`config.mk`:
```
export PLATFORM = asap7
export DESIGN_NAME = reg_exec_mem_flat
export DESIGN_NICKNAME = d
export VERILOG_FILES = /design/src/rtl/reg_exec_mem_pkg.sv /design/src/rtl/reg_exec_mem_if.sv /design/src/rtl/reg_exec_mem_int_push_seq.sv /design/src/rtl/reg_exec_mem.sv /design/src/flat_wrapper.sv
export SDC_FILE = /design/constraint.sdc
export NUM_CORES = 1
export LEC_CHECK = 0
export ABC_AREA = 1
export BUFFER_PORTS_ARGS = -buffer_cell BUFx4_ASAP7_75t_R
export CAP_MARGIN = 40
export CORE_MARGIN = 1.2
export CORE_UTILIZATION = 30
export CORNER = BC
export DETAILED_ROUTE_END_ITERATION = 12
export SYNTH_ARGS = -nofsm -noshare
export SYNTH_HDL_FRONTEND = slang
export SYNTH_HIERARCHICAL = 1
export SYNTH_MINIMUM_KEEP_SIZE = 0
export SYNTH_SLANG_ARGS = --single-unit
```
`constraint.sdc`:
```
# times in ps, capacitances in fF
create_clock -name clk -period 393 [get_ports clk]
set_clock_uncertainty 15 [all_clocks]
set_input_delay 39.3 -clock clk [delete_from_list [all_inputs] [get_ports clk]]
set_output_delay 39.3 -clock clk [all_outputs]
set_load 1 [all_outputs]
```
`src/rtl/reg_exec_mem_pkg.sv`:
```
// Shared pipeline definitions for the execute/memory boundary register.
package reg_exec_mem_pkg;

    localparam int unsigned CTRL_W = 35;

    // All-zero control word is the pipeline NOP.
    localparam logic [CTRL_W-1:0] CTRL_NOP = '0;

    // Interrupt vector codes presented on int_vector.
    localparam logic [1:0] VEC_NONE = 2'b00;
    localparam logic [1:0] INT1_VEC = 2'b01;
    localparam logic [1:0] INT2_VEC = 2'b10;

    // Interrupt sequencer states: each names the slot to be emitted at the
    // next accepted clock edge.
    typedef enum logic [1:0] {
        IDLE,
        PUSH_HI,
        PUSH_LO,
        VECTOR
    } seq_state_t;

    // Kind of slot the memory-stage register loads on the next edge.
    typedef enum logic [2:0] {
        SLOT_BUBBLE,
        SLOT_INSTR,
        SLOT_PUSH_HI,
        SLOT_PUSH_LO,
        SLOT_JUMP
    } slot_t;

    // int1 wins when both interrupt tags arrive together.
    function automatic logic [1:0] first_source(input logic int1, input logic int2);
        if (int1) begin
            return INT1_VEC;
        end else if (int2) begin
            return INT2_VEC;
        end
        return VEC_NONE;
    endfunction

endpackage

```
`src/rtl/reg_exec_mem_if.sv`:
```
// Execute -> memory stage bus, including handshake and interrupt signals.
interface reg_exec_mem_if;
    import reg_exec_mem_pkg::*;

    // Execute-side inputs
    logic [15:0]       alu_result;
    logic [15:0]       Rs_data_execute;
    logic [2:0]        Rd_execute;
    logic [CTRL_W-1:0] control_signals_execute;
    logic [2:0]        flags;
    logic [31:0]       pc_execute;
    logic              int1_execute;
    logic              int2_execute;
    logic              stall;
    logic              flush;

    // Memory-side outputs
    logic [15:0]       alu_result_mem;
    logic [15:0]       store_data_mem;
    logic [2:0]        Rd_mem;
    logic [CTRL_W-1:0] control_signals_mem;
    logic              valid_mem;
    logic              int_push;
    logic              int_busy;
    logic              int_jump;
    logic [1:0]        int_vector;

    // Pipeline register side
    modport slave (
        input  alu_result, Rs_data_execute, Rd_execute, control_signals_execute,
        input  flags, pc_execute, int1_execute, int2_execute, stall, flush,
        output alu_result_mem, store_data_mem, Rd_mem, control_signals_mem,
        output valid_mem, int_push, int_busy, int_jump, int_vector
    );

    // Driving (execute stage / environment) side
    modport master (
        output alu_result, Rs_data_execute, Rd_execute, control_signals_execute,
        output flags, pc_execute, int1_execute, int2_execute, stall, flush,
        input  alu_result_mem, store_data_mem, Rd_mem, control_signals_mem,
        input  valid_mem, int_push, int_busy, int_jump, int_vector
    );

endinterface

```
`src/rtl/reg_exec_mem_int_push_seq.sv`:
```
// Interrupt sequencer: decides which slot the memory-stage register loads
// next, and walks the PC push / vector fetch sequence for an interrupt.
module int_push_seq
    import reg_exec_mem_pkg::*;
(
    input  logic        clk,
    input  logic        reset,
    input  logic        stall,
    input  logic        flush,
    input  logic        int1,
    input  logic        int2,
    input  logic [31:0] pc,
    output slot_t       slot,
    output logic [15:0] push_word,
    output logic [1:0]  vector,
    output logic        busy
);

    seq_state_t  state_q, state_d;
    logic        pend_q, pend_d;
    logic [31:0] pc_q, pc_d;
    logic [1:0]  src_q, src_d;

    // State, pending int2, latched return PC and serviced source; frozen on stall.
    always_ff @(posedge clk) begin
        if (!reset) begin
            state_q <= IDLE;
            pend_q  <= 1'b0;
            pc_q    <= '0;
            src_q   <= VEC_NONE;
        end else if (!stall) begin
            state_q <= state_d;
            pend_q  <= pend_d;
            pc_q    <= pc_d;
            src_q   <= src_d;
        end
    end

    // Next-state and slot selection.
    always_comb begin
        state_d   = state_q;
        pend_d    = pend_q;
        pc_d      = pc_q;
        src_d     = src_q;
        slot      = SLOT_BUBBLE;
        push_word = '0;
        vector    = VEC_NONE;

        case (state_q)
            IDLE: begin
                if (flush) begin
                    slot = SLOT_BUBBLE;
                end else begin
                    slot = SLOT_INSTR;
                    if (int1 || int2) begin
                        state_d = PUSH_HI;
                        pc_d    = pc;
                        src_d   = first_source(int1, int2);
                        pend_d  = int1 && int2;
                    end
                end
            end
            PUSH_HI: begin
                slot      = SLOT_PUSH_HI;
                push_word = pc_q[31:16];
                state_d   = PUSH_LO;
            end
            PUSH_LO: begin
                slot      = SLOT_PUSH_LO;
                push_word = pc_q[15:0];
                state_d   = VECTOR;
            end
            VECTOR: begin
                slot   = SLOT_JUMP;
                vector = src_q;
                // A deferred int2 re-runs the push with the same latched PC.
                if (pend_q) begin
                    state_d = PUSH_HI;
                    src_d   = INT2_VEC;
                    pend_d  = 1'b0;
                end else begin
                    state_d = IDLE;
                end
            end
            default: begin
                state_d = IDLE;
            end
        endcase
    end

    assign busy = (state_q != IDLE);

endmodule

```
`src/rtl/reg_exec_mem.sv`:
```
// Execute -> memory pipeline register with interrupt PC push sequencing.
module reg_exec_mem
    import reg_exec_mem_pkg::*;
(
    input  logic           clk,
    input  logic           reset,
    reg_exec_mem_if.slave  bus
);

    slot_t             slot;
    logic [15:0]       push_word;
    logic [1:0]        vector;
    logic              busy;

    logic [15:0]       alu_q;
    logic [15:0]       sd_q;
    logic [2:0]        rd_q;
    logic [CTRL_W-1:0] ctrl_q;
    logic              valid_q;
    logic              push_q;
    logic              jump_q;
    logic [1:0]        vec_q;

    // The CCR travels with the instruction but the memory stage has no use for it.
    logic unused_flags;
    assign unused_flags = ^bus.flags;

    int_push_seq u_seq (
        .clk       (clk),
        .reset     (reset),
        .stall     (bus.stall),
        .flush     (bus.flush),
        .int1      (bus.int1_execute),
        .int2      (bus.int2_execute),
        .pc        (bus.pc_execute),
        .slot      (slot),
        .push_word (push_word),
        .vector    (vector),
        .busy      (busy)
    );

    // Memory-stage register: loads the slot chosen by the sequencer unless stalled.
    always_ff @(posedge clk) begin
        if (!reset) begin
            alu_q   <= '0;
            sd_q    <= '0;
            rd_q    <= '0;
            ctrl_q  <= CTRL_NOP;
            valid_q <= 1'b0;
            push_q  <= 1'b0;
            jump_q  <= 1'b0;
            vec_q   <= VEC_NONE;
        end else if (!bus.stall) begin
            alu_q   <= '0;
            sd_q    <= '0;
            rd_q    <= '0;
            ctrl_q  <= CTRL_NOP;
            valid_q <= 1'b0;
            push_q  <= 1'b0;
            jump_q  <= 1'b0;
            vec_q   <= VEC_NONE;
            case (slot)
                SLOT_INSTR: begin
                    alu_q   <= bus.alu_result;
                    sd_q    <= bus.Rs_data_execute;
                    rd_q    <= bus.Rd_execute;
                    ctrl_q  <= bus.control_signals_execute;
                    valid_q <= 1'b1;
                end
                SLOT_PUSH_HI, SLOT_PUSH_LO: begin
                    sd_q    <= push_word;
                    push_q  <= 1'b1;
                    valid_q <= 1'b1;
                end
                SLOT_JUMP: begin
                    jump_q  <= 1'b1;
                    vec_q   <= vector;
                end
                default: begin
                end
            endcase
        end
    end

    assign bus.alu_result_mem      = alu_q;
    assign bus.store_data_mem      = sd_q;
    assign bus.Rd_mem              = rd_q;
    assign bus.control_signals_mem = ctrl_q;
    assign bus.valid_mem           = valid_q;
    assign bus.int_push            = push_q;
    assign bus.int_jump            = jump_q;
    assign bus.int_vector          = vec_q;
    assign bus.int_busy            = busy;

endmodule

```
`src/flat_wrapper.sv`:
```
// flat-port wrapper written by rule: the top's interface ports become plain ports
module reg_exec_mem_flat import reg_exec_mem_pkg::*;
  (clk, reset, bus_alu_result, bus_Rs_data_execute, bus_Rd_execute, bus_control_signals_execute, bus_flags, bus_pc_execute, bus_int1_execute, bus_int2_execute, bus_stall, bus_flush, bus_alu_result_mem, bus_store_data_mem, bus_Rd_mem, bus_control_signals_mem, bus_valid_mem, bus_int_push, bus_int_busy, bus_int_jump, bus_int_vector);
  reg_exec_mem_if bus_i ();
  input  logic clk;
  input  logic reset;
  input wire logic [$bits(bus_i.alu_result)-1:0] bus_alu_result;
  input wire logic [$bits(bus_i.Rs_data_execute)-1:0] bus_Rs_data_execute;
  input wire logic [$bits(bus_i.Rd_execute)-1:0] bus_Rd_execute;
  input wire logic [$bits(bus_i.control_signals_execute)-1:0] bus_control_signals_execute;
  input wire logic [$bits(bus_i.flags)-1:0] bus_flags;
  input wire logic [$bits(bus_i.pc_execute)-1:0] bus_pc_execute;
  input wire logic [$bits(bus_i.int1_execute)-1:0] bus_int1_execute;
  input wire logic [$bits(bus_i.int2_execute)-1:0] bus_int2_execute;
  input wire logic [$bits(bus_i.stall)-1:0] bus_stall;
  input wire logic [$bits(bus_i.flush)-1:0] bus_flush;
  output wire logic [$bits(bus_i.alu_result_mem)-1:0] bus_alu_result_mem;
  output wire logic [$bits(bus_i.store_data_mem)-1:0] bus_store_data_mem;
  output wire logic [$bits(bus_i.Rd_mem)-1:0] bus_Rd_mem;
  output wire logic [$bits(bus_i.control_signals_mem)-1:0] bus_control_signals_mem;
  output wire logic [$bits(bus_i.valid_mem)-1:0] bus_valid_mem;
  output wire logic [$bits(bus_i.int_push)-1:0] bus_int_push;
  output wire logic [$bits(bus_i.int_busy)-1:0] bus_int_busy;
  output wire logic [$bits(bus_i.int_jump)-1:0] bus_int_jump;
  output wire logic [$bits(bus_i.int_vector)-1:0] bus_int_vector;
  assign bus_i.alu_result = bus_alu_result;
  assign bus_i.Rs_data_execute = bus_Rs_data_execute;
  assign bus_i.Rd_execute = bus_Rd_execute;
  assign bus_i.control_signals_execute = bus_control_signals_execute;
  assign bus_i.flags = bus_flags;
  assign bus_i.pc_execute = bus_pc_execute;
  assign bus_i.int1_execute = bus_int1_execute;
  assign bus_i.int2_execute = bus_int2_execute;
  assign bus_i.stall = bus_stall;
  assign bus_i.flush = bus_flush;
  assign bus_alu_result_mem = bus_i.alu_result_mem;
  assign bus_store_data_mem = bus_i.store_data_mem;
  assign bus_Rd_mem = bus_i.Rd_mem;
  assign bus_control_signals_mem = bus_i.control_signals_mem;
  assign bus_valid_mem = bus_i.valid_mem;
  assign bus_int_push = bus_i.int_push;
  assign bus_int_busy = bus_i.int_busy;
  assign bus_int_jump = bus_i.int_jump;
  assign bus_int_vector = bus_i.int_vector;
  reg_exec_mem u_core (.clk(clk), .reset(reset), .bus(bus_i));
endmodule
```
==> results of run 1 <==
-- through the flow --
step	hold slack (ps)	std cells	power, W	cell area, um2	util (%)
6_report	2.19	1100	0.00109	120	40.6
5_1_grt	0.0160	1100	0.00113	120	40.6
4_1_cts	0.356	1096	0.00110	119	40.5
3_5_place_dp	27.9	977	0.000827	109	37.1
3_3_place_gp	27.4	977	0.000827	109	37.1
2_1_floorplan	23.1	712	0.000753	91.0	-
-- cells by family (layout without fill, tap and decap cells) --
group,count (synthesis),count (layout),synth area share (%)
xor gates and xnor gates,1,1,0.176
AOI/OAI and AO/OA,187,187,24.3
and+or+nand+nor,200,200,26.1
DFF,112,112,35.9
buffers and inverters,212,474,13.6
-- sequential cells by signal (all words and copies together) (netlist names) --
name                            count
u_core/bus.control_signals_mem     35
u_core/u_seq/pc_q                  32
u_core/bus.alu_result_mem          16
u_core/bus.store_data_mem          16
u_core/bus.Rd_mem                   3
u_core/bus.int_vector               2
u_core/u_seq/src_q                  2
u_core/u_seq/state_q                2
u_core/bus.int_jump                 1
u_core/bus.int_push                 1
u_core/bus.valid_mem                1
u_core/u_seq/pend_q                 1
-- cells in the mapped netlist, drive strengths merged --
cell,n
NAND3,74
AOI21,127
OAI21,39
OA21,3
AO21,1
NAND2,63
BUF,56
OR4,32
AND2,2
XOR2,1
DFFHQN,112
AND3,1
AOI211,1
INV,156
NOR2,27
NOR3,1
AO22,16
-- power by group --
group	internal, W	switching [W]	leakage [nW]	total, W
Combinational	0.000139	0.000209	52.9	0.000348
Sequential	0.000470	0.0000130	18.4	0.000483
Clock	0.0000784	0.000181	1.52	0.000260
Total	0.000688	0.000403	72.8	0.00109
-- worst max-delay path: stages (launching register included) --
cell and delay (ps):
DFFHQNx1 67, INVx2 17, NAND2x1 27, INVx1 27
NOR2x2 53, BUFx3 39, NAND3x1 11, AOI21x1 11
-- area by class of cell --
class	instances	share of cell area, %
Inverter	156	5.80
Tap cell	126	3.07
Multi-Input combinational cell	388	38.5
Sequential cell	112	27.3
Clock buffer	9	0.768
Clock inverter	7	1.30
Timing Repair Buffer	302	23.3
-- layout by cell type, fill, tap and decap left out, drive strengths merged, types with 2 or more instances in the layout --
| master | synthesis | final |
|---|---|---|
| BUF | 56 | 311 |
| INV | 156 | 160 |
| AOI21 | 127 | 127 |
| DFFHQN | 112 | 112 |
| NAND3 | 74 | 74 |
| NAND2 | 63 | 63 |
| OAI21 | 39 | 39 |
| OR4 | 32 | 32 |
| NOR2 | 27 | 27 |
| AO22 | 16 | 16 |
| OA21 | 3 | 3 |
| CKINVDC | 0 | 3 |
| AND2 | 2 | 2 |
-- layer usage --
layer | up-vias | wire, um | GRT usage, %
M1 | 2785 | - | -
M2 | 3481 | 940 | 16.1
M3 | 299 | 910 | 12.0
M4 | 90 | 178 | 2.50
M5 | 0 | 97 | 1.88
M6 | 0 | 0 | 0
M7 | - | 0 | 0
-- worst min-delay path by stage --
stage	depth (start not counted)	slack, ps	endpoint
after global placement	3	27	u_core/u_seq/pc_q[3]$_SDFFE_PN0P_
after CTS	4	0.4	u_core/bus.control_signals_mem[4]$_SDFFE_PN0N_
final	4	2	u_core/u_seq/state_q[0]$_SDFFE_PN0P_
after global routing	4	0.02	u_core/bus.store_data_mem[11]$_SDFFE_PN0N_
after detailed placement	3	28	u_core/u_seq/pc_q[13]$_SDFFE_PN0P_
after floorplan	2	23	u_core/u_seq/state_q[0]$_SDFFE_PN0P_
==> flow_summary.toml, run 1 <==
[run_status]
outcome = "complete, no violations"

[timing]
final_hold_viol_count = 0
clock.fmax_mhz = 3420
finalMaxSlewViolations = 0
slew_headroom_pct = 48.2
setup_tns_ps = 0
setup_ws_ps = 100
setup_violations = 0
period_needed_ps = 293
tightest_slew_ps = 166
min_period_over_period_pct = 74.5
rsz0062_at_grt = "no"

[setup_path]
start_kind = "flop"
worstRegToRegCells = 7
r2r-start = "u_core/u_seq/state_q[0]$_SDFFE_PN0P_"
cp-endpoint = "u_core/bus.alu_result_mem[7]$_SDFFE_PN0N_"
cp.required_ps = 418
cp-end-kind = "flop"
crit_type = "reg2reg"
path_max_fanout = 23
cp.arrival_ps = 317
worst_r2r_endpoint = "u_core/bus.alu_result_mem[7]$_SDFFE_PN0N_"
rrSetupSlack_ps = 100
startpoint = "u_core/u_seq/state_q[0]$_SDFFE_PN0P_"

[global_route]
grt_max_degree = 43
grt_pass1_wl_um = 3320
overflow = 0
globalRouteTotalUtil_pct = 6.61
first_global_vias = 6347

[logic_synthesis]
synth_cells = 712
synth_cell_types = 27
syn_area_per_cell_um2 = 0.128
yosys_warnings = 34
synth_top_area_share_pct = 35.9
ys_ff_latch = 112
seq_area_frac_synth_pct = 35.9
netlist_area_um2 = 91.0
synth_nets = 823
yosys.area.top_type = "DFFHQNx1"
synth.area.top_cells = "DFFHQNx1 (36%), AOI21x1 (16%), NAND3x1 (13%)"

[routing]
first_pass_iters = 3
drt-wirelength-per-cell_um = 1.93
drtIter0Drc = 125
ant_nets = 0
vias = 6655
drc = 0
viasPerCell = 6.05
wl_um = 2130

[final_layout]
fill_cells = 1475
num-nets-final = 1080
drive_gt1_share_pct = 34.9
syn_to_final_growth_pct = 31.5
n_antenna_cell = 0
multiInputGateArea_um2 = 46.0
regArea_um2 = 32.7

[clocking]
cts_setup_buffers = 0
clock_path_buffers = 2
hold_buffers = 103
h-tree-depth = 3
cts_tree = "done"
numCtsBuffers = 9
root_buffer = "BUFx4"
clk_latency_ps = 53
cts_resized = 0
clock_sinks = 112
clk_pin_slew_ps = 27

[floorplan]
die_h_um = 19.8
die-area_um2 = 393
std_cell_rows = 63
core_area_um2 = 295
pin_count = 187
initial_core_util_pct = 30.9
die_x_um = 19.8

[power_and_ir_drop]
powerDensity_nw_per_um2 = 9110
irDropWorstVdd_v = 0.00329
leakagePower_nw = 72.8

[placement]
gp_congestion = 0.540
dpl.hpwl_um = 1500
place_ws_ps = 108
port_buffers = 183

[run]
cap_violations = 0

[min_path]
min-delay-start = "reset"
hold_path_class = "in2reg"
No activity file was read; power rests on OpenSTA's default activity.
==> inputs of run 2 (changes only) <==
- clock period: 393 -> 240 ps (I/O delays scaled with it)
==> run 2 against run 1 <==
  * Combinational power increased by 94%
  * Utilization is 4.5 points higher
  * Total power increased by 74%
  * Die area is the same
  * Global-route usage rose by 0.18 points
  * Clock power up 68%
  * Worst hold slack worse by 0.39 ps
  * Critical path depth decreased by 3
  * Largest cell class unchanged
  * Register-to-register slack lost 88 ps
==> flow_summary.toml, run 2 (same netlist as run 1, synthesis figures left out) <==
[setup_path]
crit_slowest_cell = "DFFHQNx2"
rrSetupSlack_ps = 13
cp-end-kind = "output pin"
cp.required_ps = 201
path_cells = "BUFx3 > NAND2x2 > BUFx4f > BUFx4"
start_kind = "flop"
cp.arrival_ps = 192
crit_type = "reg2out"
path_max_fanout = 18
slowest_delay_ps = 46

[run_status]
outcome = "complete, no violations"

[clocking]
h-tree-depth = 3
clock_sinks = 112
cts_tree = "done"
root_buffer = "BUFx4"
clock_path_buffers = 2
clk_latency_ps = 53
clk_pin_slew_ps = 25
numCtsBuffers = 9

[floorplan]
initial_core_util_pct = 30.9
die_x_um = 19.8
die_h_um = 19.8
std_cell_rows = 63
die-area_um2 = 393
core_area_um2 = 295
pin_count = 187

[routing]
drtIter0Drc = 115
drt-wirelength-per-cell_um = 1.76
vias = 7336
first_pass_iters = 4
viasPerCell = 5.80
ant_nets = 0
drc = 0
wl_um = 2230

[global_route]
overflow = 0
grt_max_degree = 44
first_global_vias = 6972
grt_pass1_wl_um = 3430
globalRouteTotalUtil_pct = 6.79

[final_layout]
multiInputGateArea_um2 = 46.0
final_cell_mix = "BUFx2 (241), BUFx4 (192), INVx1 (149)"
syn_to_final_growth_pct = 46.0
fill_cells = 1465
mostFrequentLayoutCell = "BUFx2"
regArea_um2 = 32.7
drive_gt1_share_pct = 44.4
stdcell_area_um2 = 133
n_antenna_cell = 0
layout.cells.non_filler = 1265
num-nets-final = 1245
largest_reg_flops = 35

[timing]
rsz0062_at_grt = "no"
setup_violations = 0
tightest_slew_ps = 101
setup_tns_ps = 0
clock.fmax_mhz = 4330
min_period_over_period_pct = 96.2
slew_headroom_pct = 68.3
period_needed_ps = 231
final_hold_viol_count = 0
finalMaxSlewViolations = 0

[placement]
dp.cells = 998
gp_congestion = 0.539
placed_area_um2 = 112
port_buffers = 183
dpl.hpwl_um = 1560

[power_and_ir_drop]
combPwrFrac_pct = 35.5
power_w = 0.00190
powerDensity_nw_per_um2 = 14300
pwr-share-seq_pct = 41.4
clkPwrFrac_pct = 23.0
switching_share_pct = 34.3
irDropWorstVdd_v = 0.00340
internal-power_w = 0.00124
p_sw_w = 0.000651
leakagePower_nw = 82.8

[min_path]
hold_path_class = "in2reg"

[run]
cap_violations = 0
run 2: cell types whose count changed in the layout (fill, tap and decap cells not counted):
cell,previous run,this run
CKINVDCx9p33,1,0
CKINVDCx6p67,0,1
DFFHQNx1,112,111
BUFx24,0,1
CKINVDCx10,1,0
INVx8,2,0
BUFx4f,0,1
DFFHQNx2,0,1
INVx5,0,1
BUFx2,107,241
BUFx3,6,24
BUFx6f,6,19
run 2: what timing repair did:
| item | CTS | global route |
|---|---|---|
| hold buffers | 205 | 35 |
| setup buffers | 2 | 9 |
| cloned | 0 | 0 |
| resized for setup | 2 | 0 |
| pin swaps | 0 | 1 |
| hold endpoints to repair | 110 | 24 |
| endpoints found under the setup margin | 1 | 8 |
run 2: path summary, 6_finish.rpt:
check,from,endpoint,cells past startpoint
setup / recovery,u_core/u_seq/state_q[0]$_SDFFE_PN0P_,bus_int_busy,4
hold / removal,bus_int1_execute,u_core/u_seq/src_q[1]$_SDFFE_PN0P_,5
setup reg to reg,u_core/u_seq/state_q[0]$_SDFFE_PN0P_,u_core/bus.control_signals_mem[32]$_SDFFE_PN0N_,8
hold reg to reg,u_core/u_seq/pc_q[10]$_SDFFE_PN0P_,u_core/u_seq/pc_q[10]$_SDFFE_PN0P_,3
run 2: cell type report:
type | count | share of cell area, %
clock buffer | 11 | 1.08
clock inverter | 5 | 0.724
inverter | 156 | 5.22
multi-input combinational | 388 | 34.6
sequential | 112 | 24.6
tap | 126 | 2.77
timing repair buffer | 467 | 31.0
run 2: power by group through the flow:
stage | clock network [W] | logic, W | registers, W
2_1_floorplan | 0 | 0.000419 | 0.000813
3_3_place_gp | 0 | 0.000575 | 0.000816
3_5_place_dp | 0 | 0.000576 | 0.000817
4_1_cts | 0.000445 | 0.000659 | 0.000786
5_1_grt | 0.000465 | 0.000706 | 0.000788
6_report | 0.000436 | 0.000674 | 0.000786
run 2: metal layers:
layer	wire [um]	global-route usage (%)	vias up
M1	-	-	3115
M2	961	16.3	3835
M3	1010	12.7	298
M4	160	2.35	88
M5	90	1.89	0
M6	0	0	0
M7	0	0	-
run 2: worst max-delay path: cells and delay by family (launching register included):
family,cells,cell delay (ps)
buffers and inverters,3,68
flip-flops,1,46
AND/OR/NAND/NOR,1,21
run 2: per-stage QoR:
step / hold WS [ps] / util, % / worst slack [ps]
floorplan: 7.75 / - / 25.5
global placement: 27.5 / 38.0 / 17.1
detailed placement: 27.9 / 38.0 / 15.8
CTS: -18.2 / 43.9 / 5.95
global route: 0.0436 / 45.1 / 0.599
finish: 1.81 / 45.1 / 9.06
==> inputs of run 3 (changes only) <==
- CORE_UTILIZATION: 30 -> 43
- PLACE_DENSITY: not set -> 0.71
- TNS_END_PERCENT: not set -> 10
==> run 3 against run 2 <==
  * Combinational power shrank 3.9%
  * Flip-flop and latch count stayed put
  * Sequential power hardly changed
  * First-iteration DRC count fell by 24%
  * Clock power grew 12%
  * Register-to-register slack lost 4 ps
  * Total power rose by 1.4%
  * Routed wire length is 4.3% lower
  * Critical endpoint is now u_core/bus.control_signals_mem[4]$_SDFFE_PN0N_
  * Via count fell by 0.15%
  * Setup slack worse by 0.39 ps
==> flow_summary.toml, run 3 (same netlist as run 1, synthesis figures left out) <==
[timing]
tightest_slew_ps = 185
setup_violations = 0
slew_headroom_pct = 42.3
final_hold_viol_count = 0
min_period_over_period_pct = 96.4
fin_worst_hold_slack_ps = 2.14
setup_tns_ps = 0
clock.fmax_mhz = 4320
period_needed_ps = 231
finalMaxSlewViolations = 0

[setup_path]
worstRegToRegCells = 8
rrSetupSlack_ps = 9
path_max_fanout = 15
cp.arrival_ps = 267
cp-end-kind = "flop"
cp.required_ps = 276
start_kind = "flop"
crit_type = "reg2reg"

[clocking]
numCtsBuffers = 9
clock_path_buffers = 2
cts_tree = "done"
h-tree-depth = 3
root_buffer = "BUFx4"
clock_sinks = 112
clk_pin_slew_ps = 26
clk_latency_ps = 52

[final_layout]
mostFrequentLayoutCell = "BUFx2"
n_antenna_cell = 0
syn_to_final_growth_pct = 42.4
num-nets-final = 1211
final_core_util_pct = 62.6
fill_cells = 1048
final_cell_mix = "BUFx2 (221), BUFx4 (192), INVx1 (149)"
regArea_um2 = 32.7
largest_reg_flops = 35
multiInputGateArea_um2 = 46.0
stdcell_area_um2 = 130
drive_gt1_share_pct = 42.7
layout.cells.non_filler = 1211

[routing]
viasPerCell = 6.05
drt-wirelength-per-cell_um = 1.76
drtIter0Drc = 87
drc = 0
wl_m2_um = 861
wl_um = 2130
first_pass_iters = 4
ant_nets = 0
wl_m3_um = 1020
vias = 7325
top_layer = "M5"
route.m4.wl_um = 170

[power_and_ir_drop]
leakagePower_nw = 80.5
irDropWorstVdd_v = 0.00513
powerDensity_nw_per_um2 = 14800

[floorplan]
std_cell_rows = 53
die_x_um = 16.9
core_area_um2 = 207
initial_core_util_pct = 43.9
pin_count = 187
die-area_um2 = 287
die_h_um = 16.9

[global_route]
overflow = 0
grt_max_degree = 59
grt_pass1_wl_um = 3380
first_global_vias = 7013
globalRouteTotalUtil_pct = 9.02

[placement]
port_buffers = 183
dpl.hpwl_um = 1440
placed_area_um2 = 111
gp_congestion = 0.520
dp.cells = 974

[run_status]
outcome = "complete, no violations"

[min_path]
min_path_cells = 5
hold_path_class = "in2reg"

[run]
cap_violations = 0
-- run 3: cell types whose count changed in the layout (fill, tap and decap cells not counted) --
| cell | delta |
|---|---|
| BUFx24 | +1 |
| BUFx3 | -7 |
| INVx6 | -1 |
| BUFx2 | -20 |
| INVx5 | +1 |
| BUFx4f | -1 |
| INVx3 | -1 |
| BUFx6f | -6 |
-- run 3: routing by layer --
layer,global-route usage [%],vias up
M4,2.79,97
M1,-,3047
M6,0,0
M2,20.8,3834
M5,2.65,0
M7,0,-
M3,17.7,347
-- run 3: final cells by class --
cell class / instances / area share, %
multi-input combinational: 388 / 35.5
sequential: 112 / 25.2
timing repair buffer: 433 / 29.4
clock inverter: 4 / 0.675
clock buffer: 12 / 1.44
inverter: 156 / 5.36
tap: 106 / 2.39
-- run 3: metrics by stage --
step / setup WS [ps] / total power (W)
global route: -0.0786 / 0.00198
CTS: 3.42 / 0.00192
floorplan: 25.5 / 0.00123
detailed placement: 11.8 / 0.00138
global placement: 13.2 / 0.00138
finish: 8.67 / 0.00192
-- run 3: critical path, stage by stage (launching register included) --
cell and delay (ps):
DFFHQNx2 57, BUFx3 22, NAND2x1 19, OAI21x1 16, AND2x4 29, BUFx3 31
NAND3x1 13, BUFx2 17, AOI21x1 7
-- run 3: what timing repair did --
| item | CTS | global route |
|---|---|---|
| resized for setup | 0 | 1 |
| setup buffers | 1 | 0 |
| cloned | 0 | 0 |
| hold buffers | 200 | 20 |
| hold endpoints to repair | 110 | 13 |
| endpoints found under the setup margin | 1 | 4 |
-- run 3: final timing paths --
path                                        start                                         endpoint
max          u_core/u_seq/state_q[0]$_SDFFE_PN0P_   u_core/bus.control_signals_mem[4]$_SDFFE_PN0N_
min               bus_control_signals_execute[14]  u_core/bus.control_signals_mem[14]$_SDFFE_PN0N_
max reg2reg  u_core/u_seq/state_q[0]$_SDFFE_PN0P_   u_core/bus.control_signals_mem[4]$_SDFFE_PN0N_
min reg2reg     u_core/u_seq/pc_q[3]$_SDFFE_PN0P_                u_core/u_seq/pc_q[3]$_SDFFE_PN0P_
-- run 3: power breakdown --
part           internal [W]  switching (W)
sequential         0.000770      0.0000177
combinational      0.000286       0.000362
clock              0.000223       0.000265
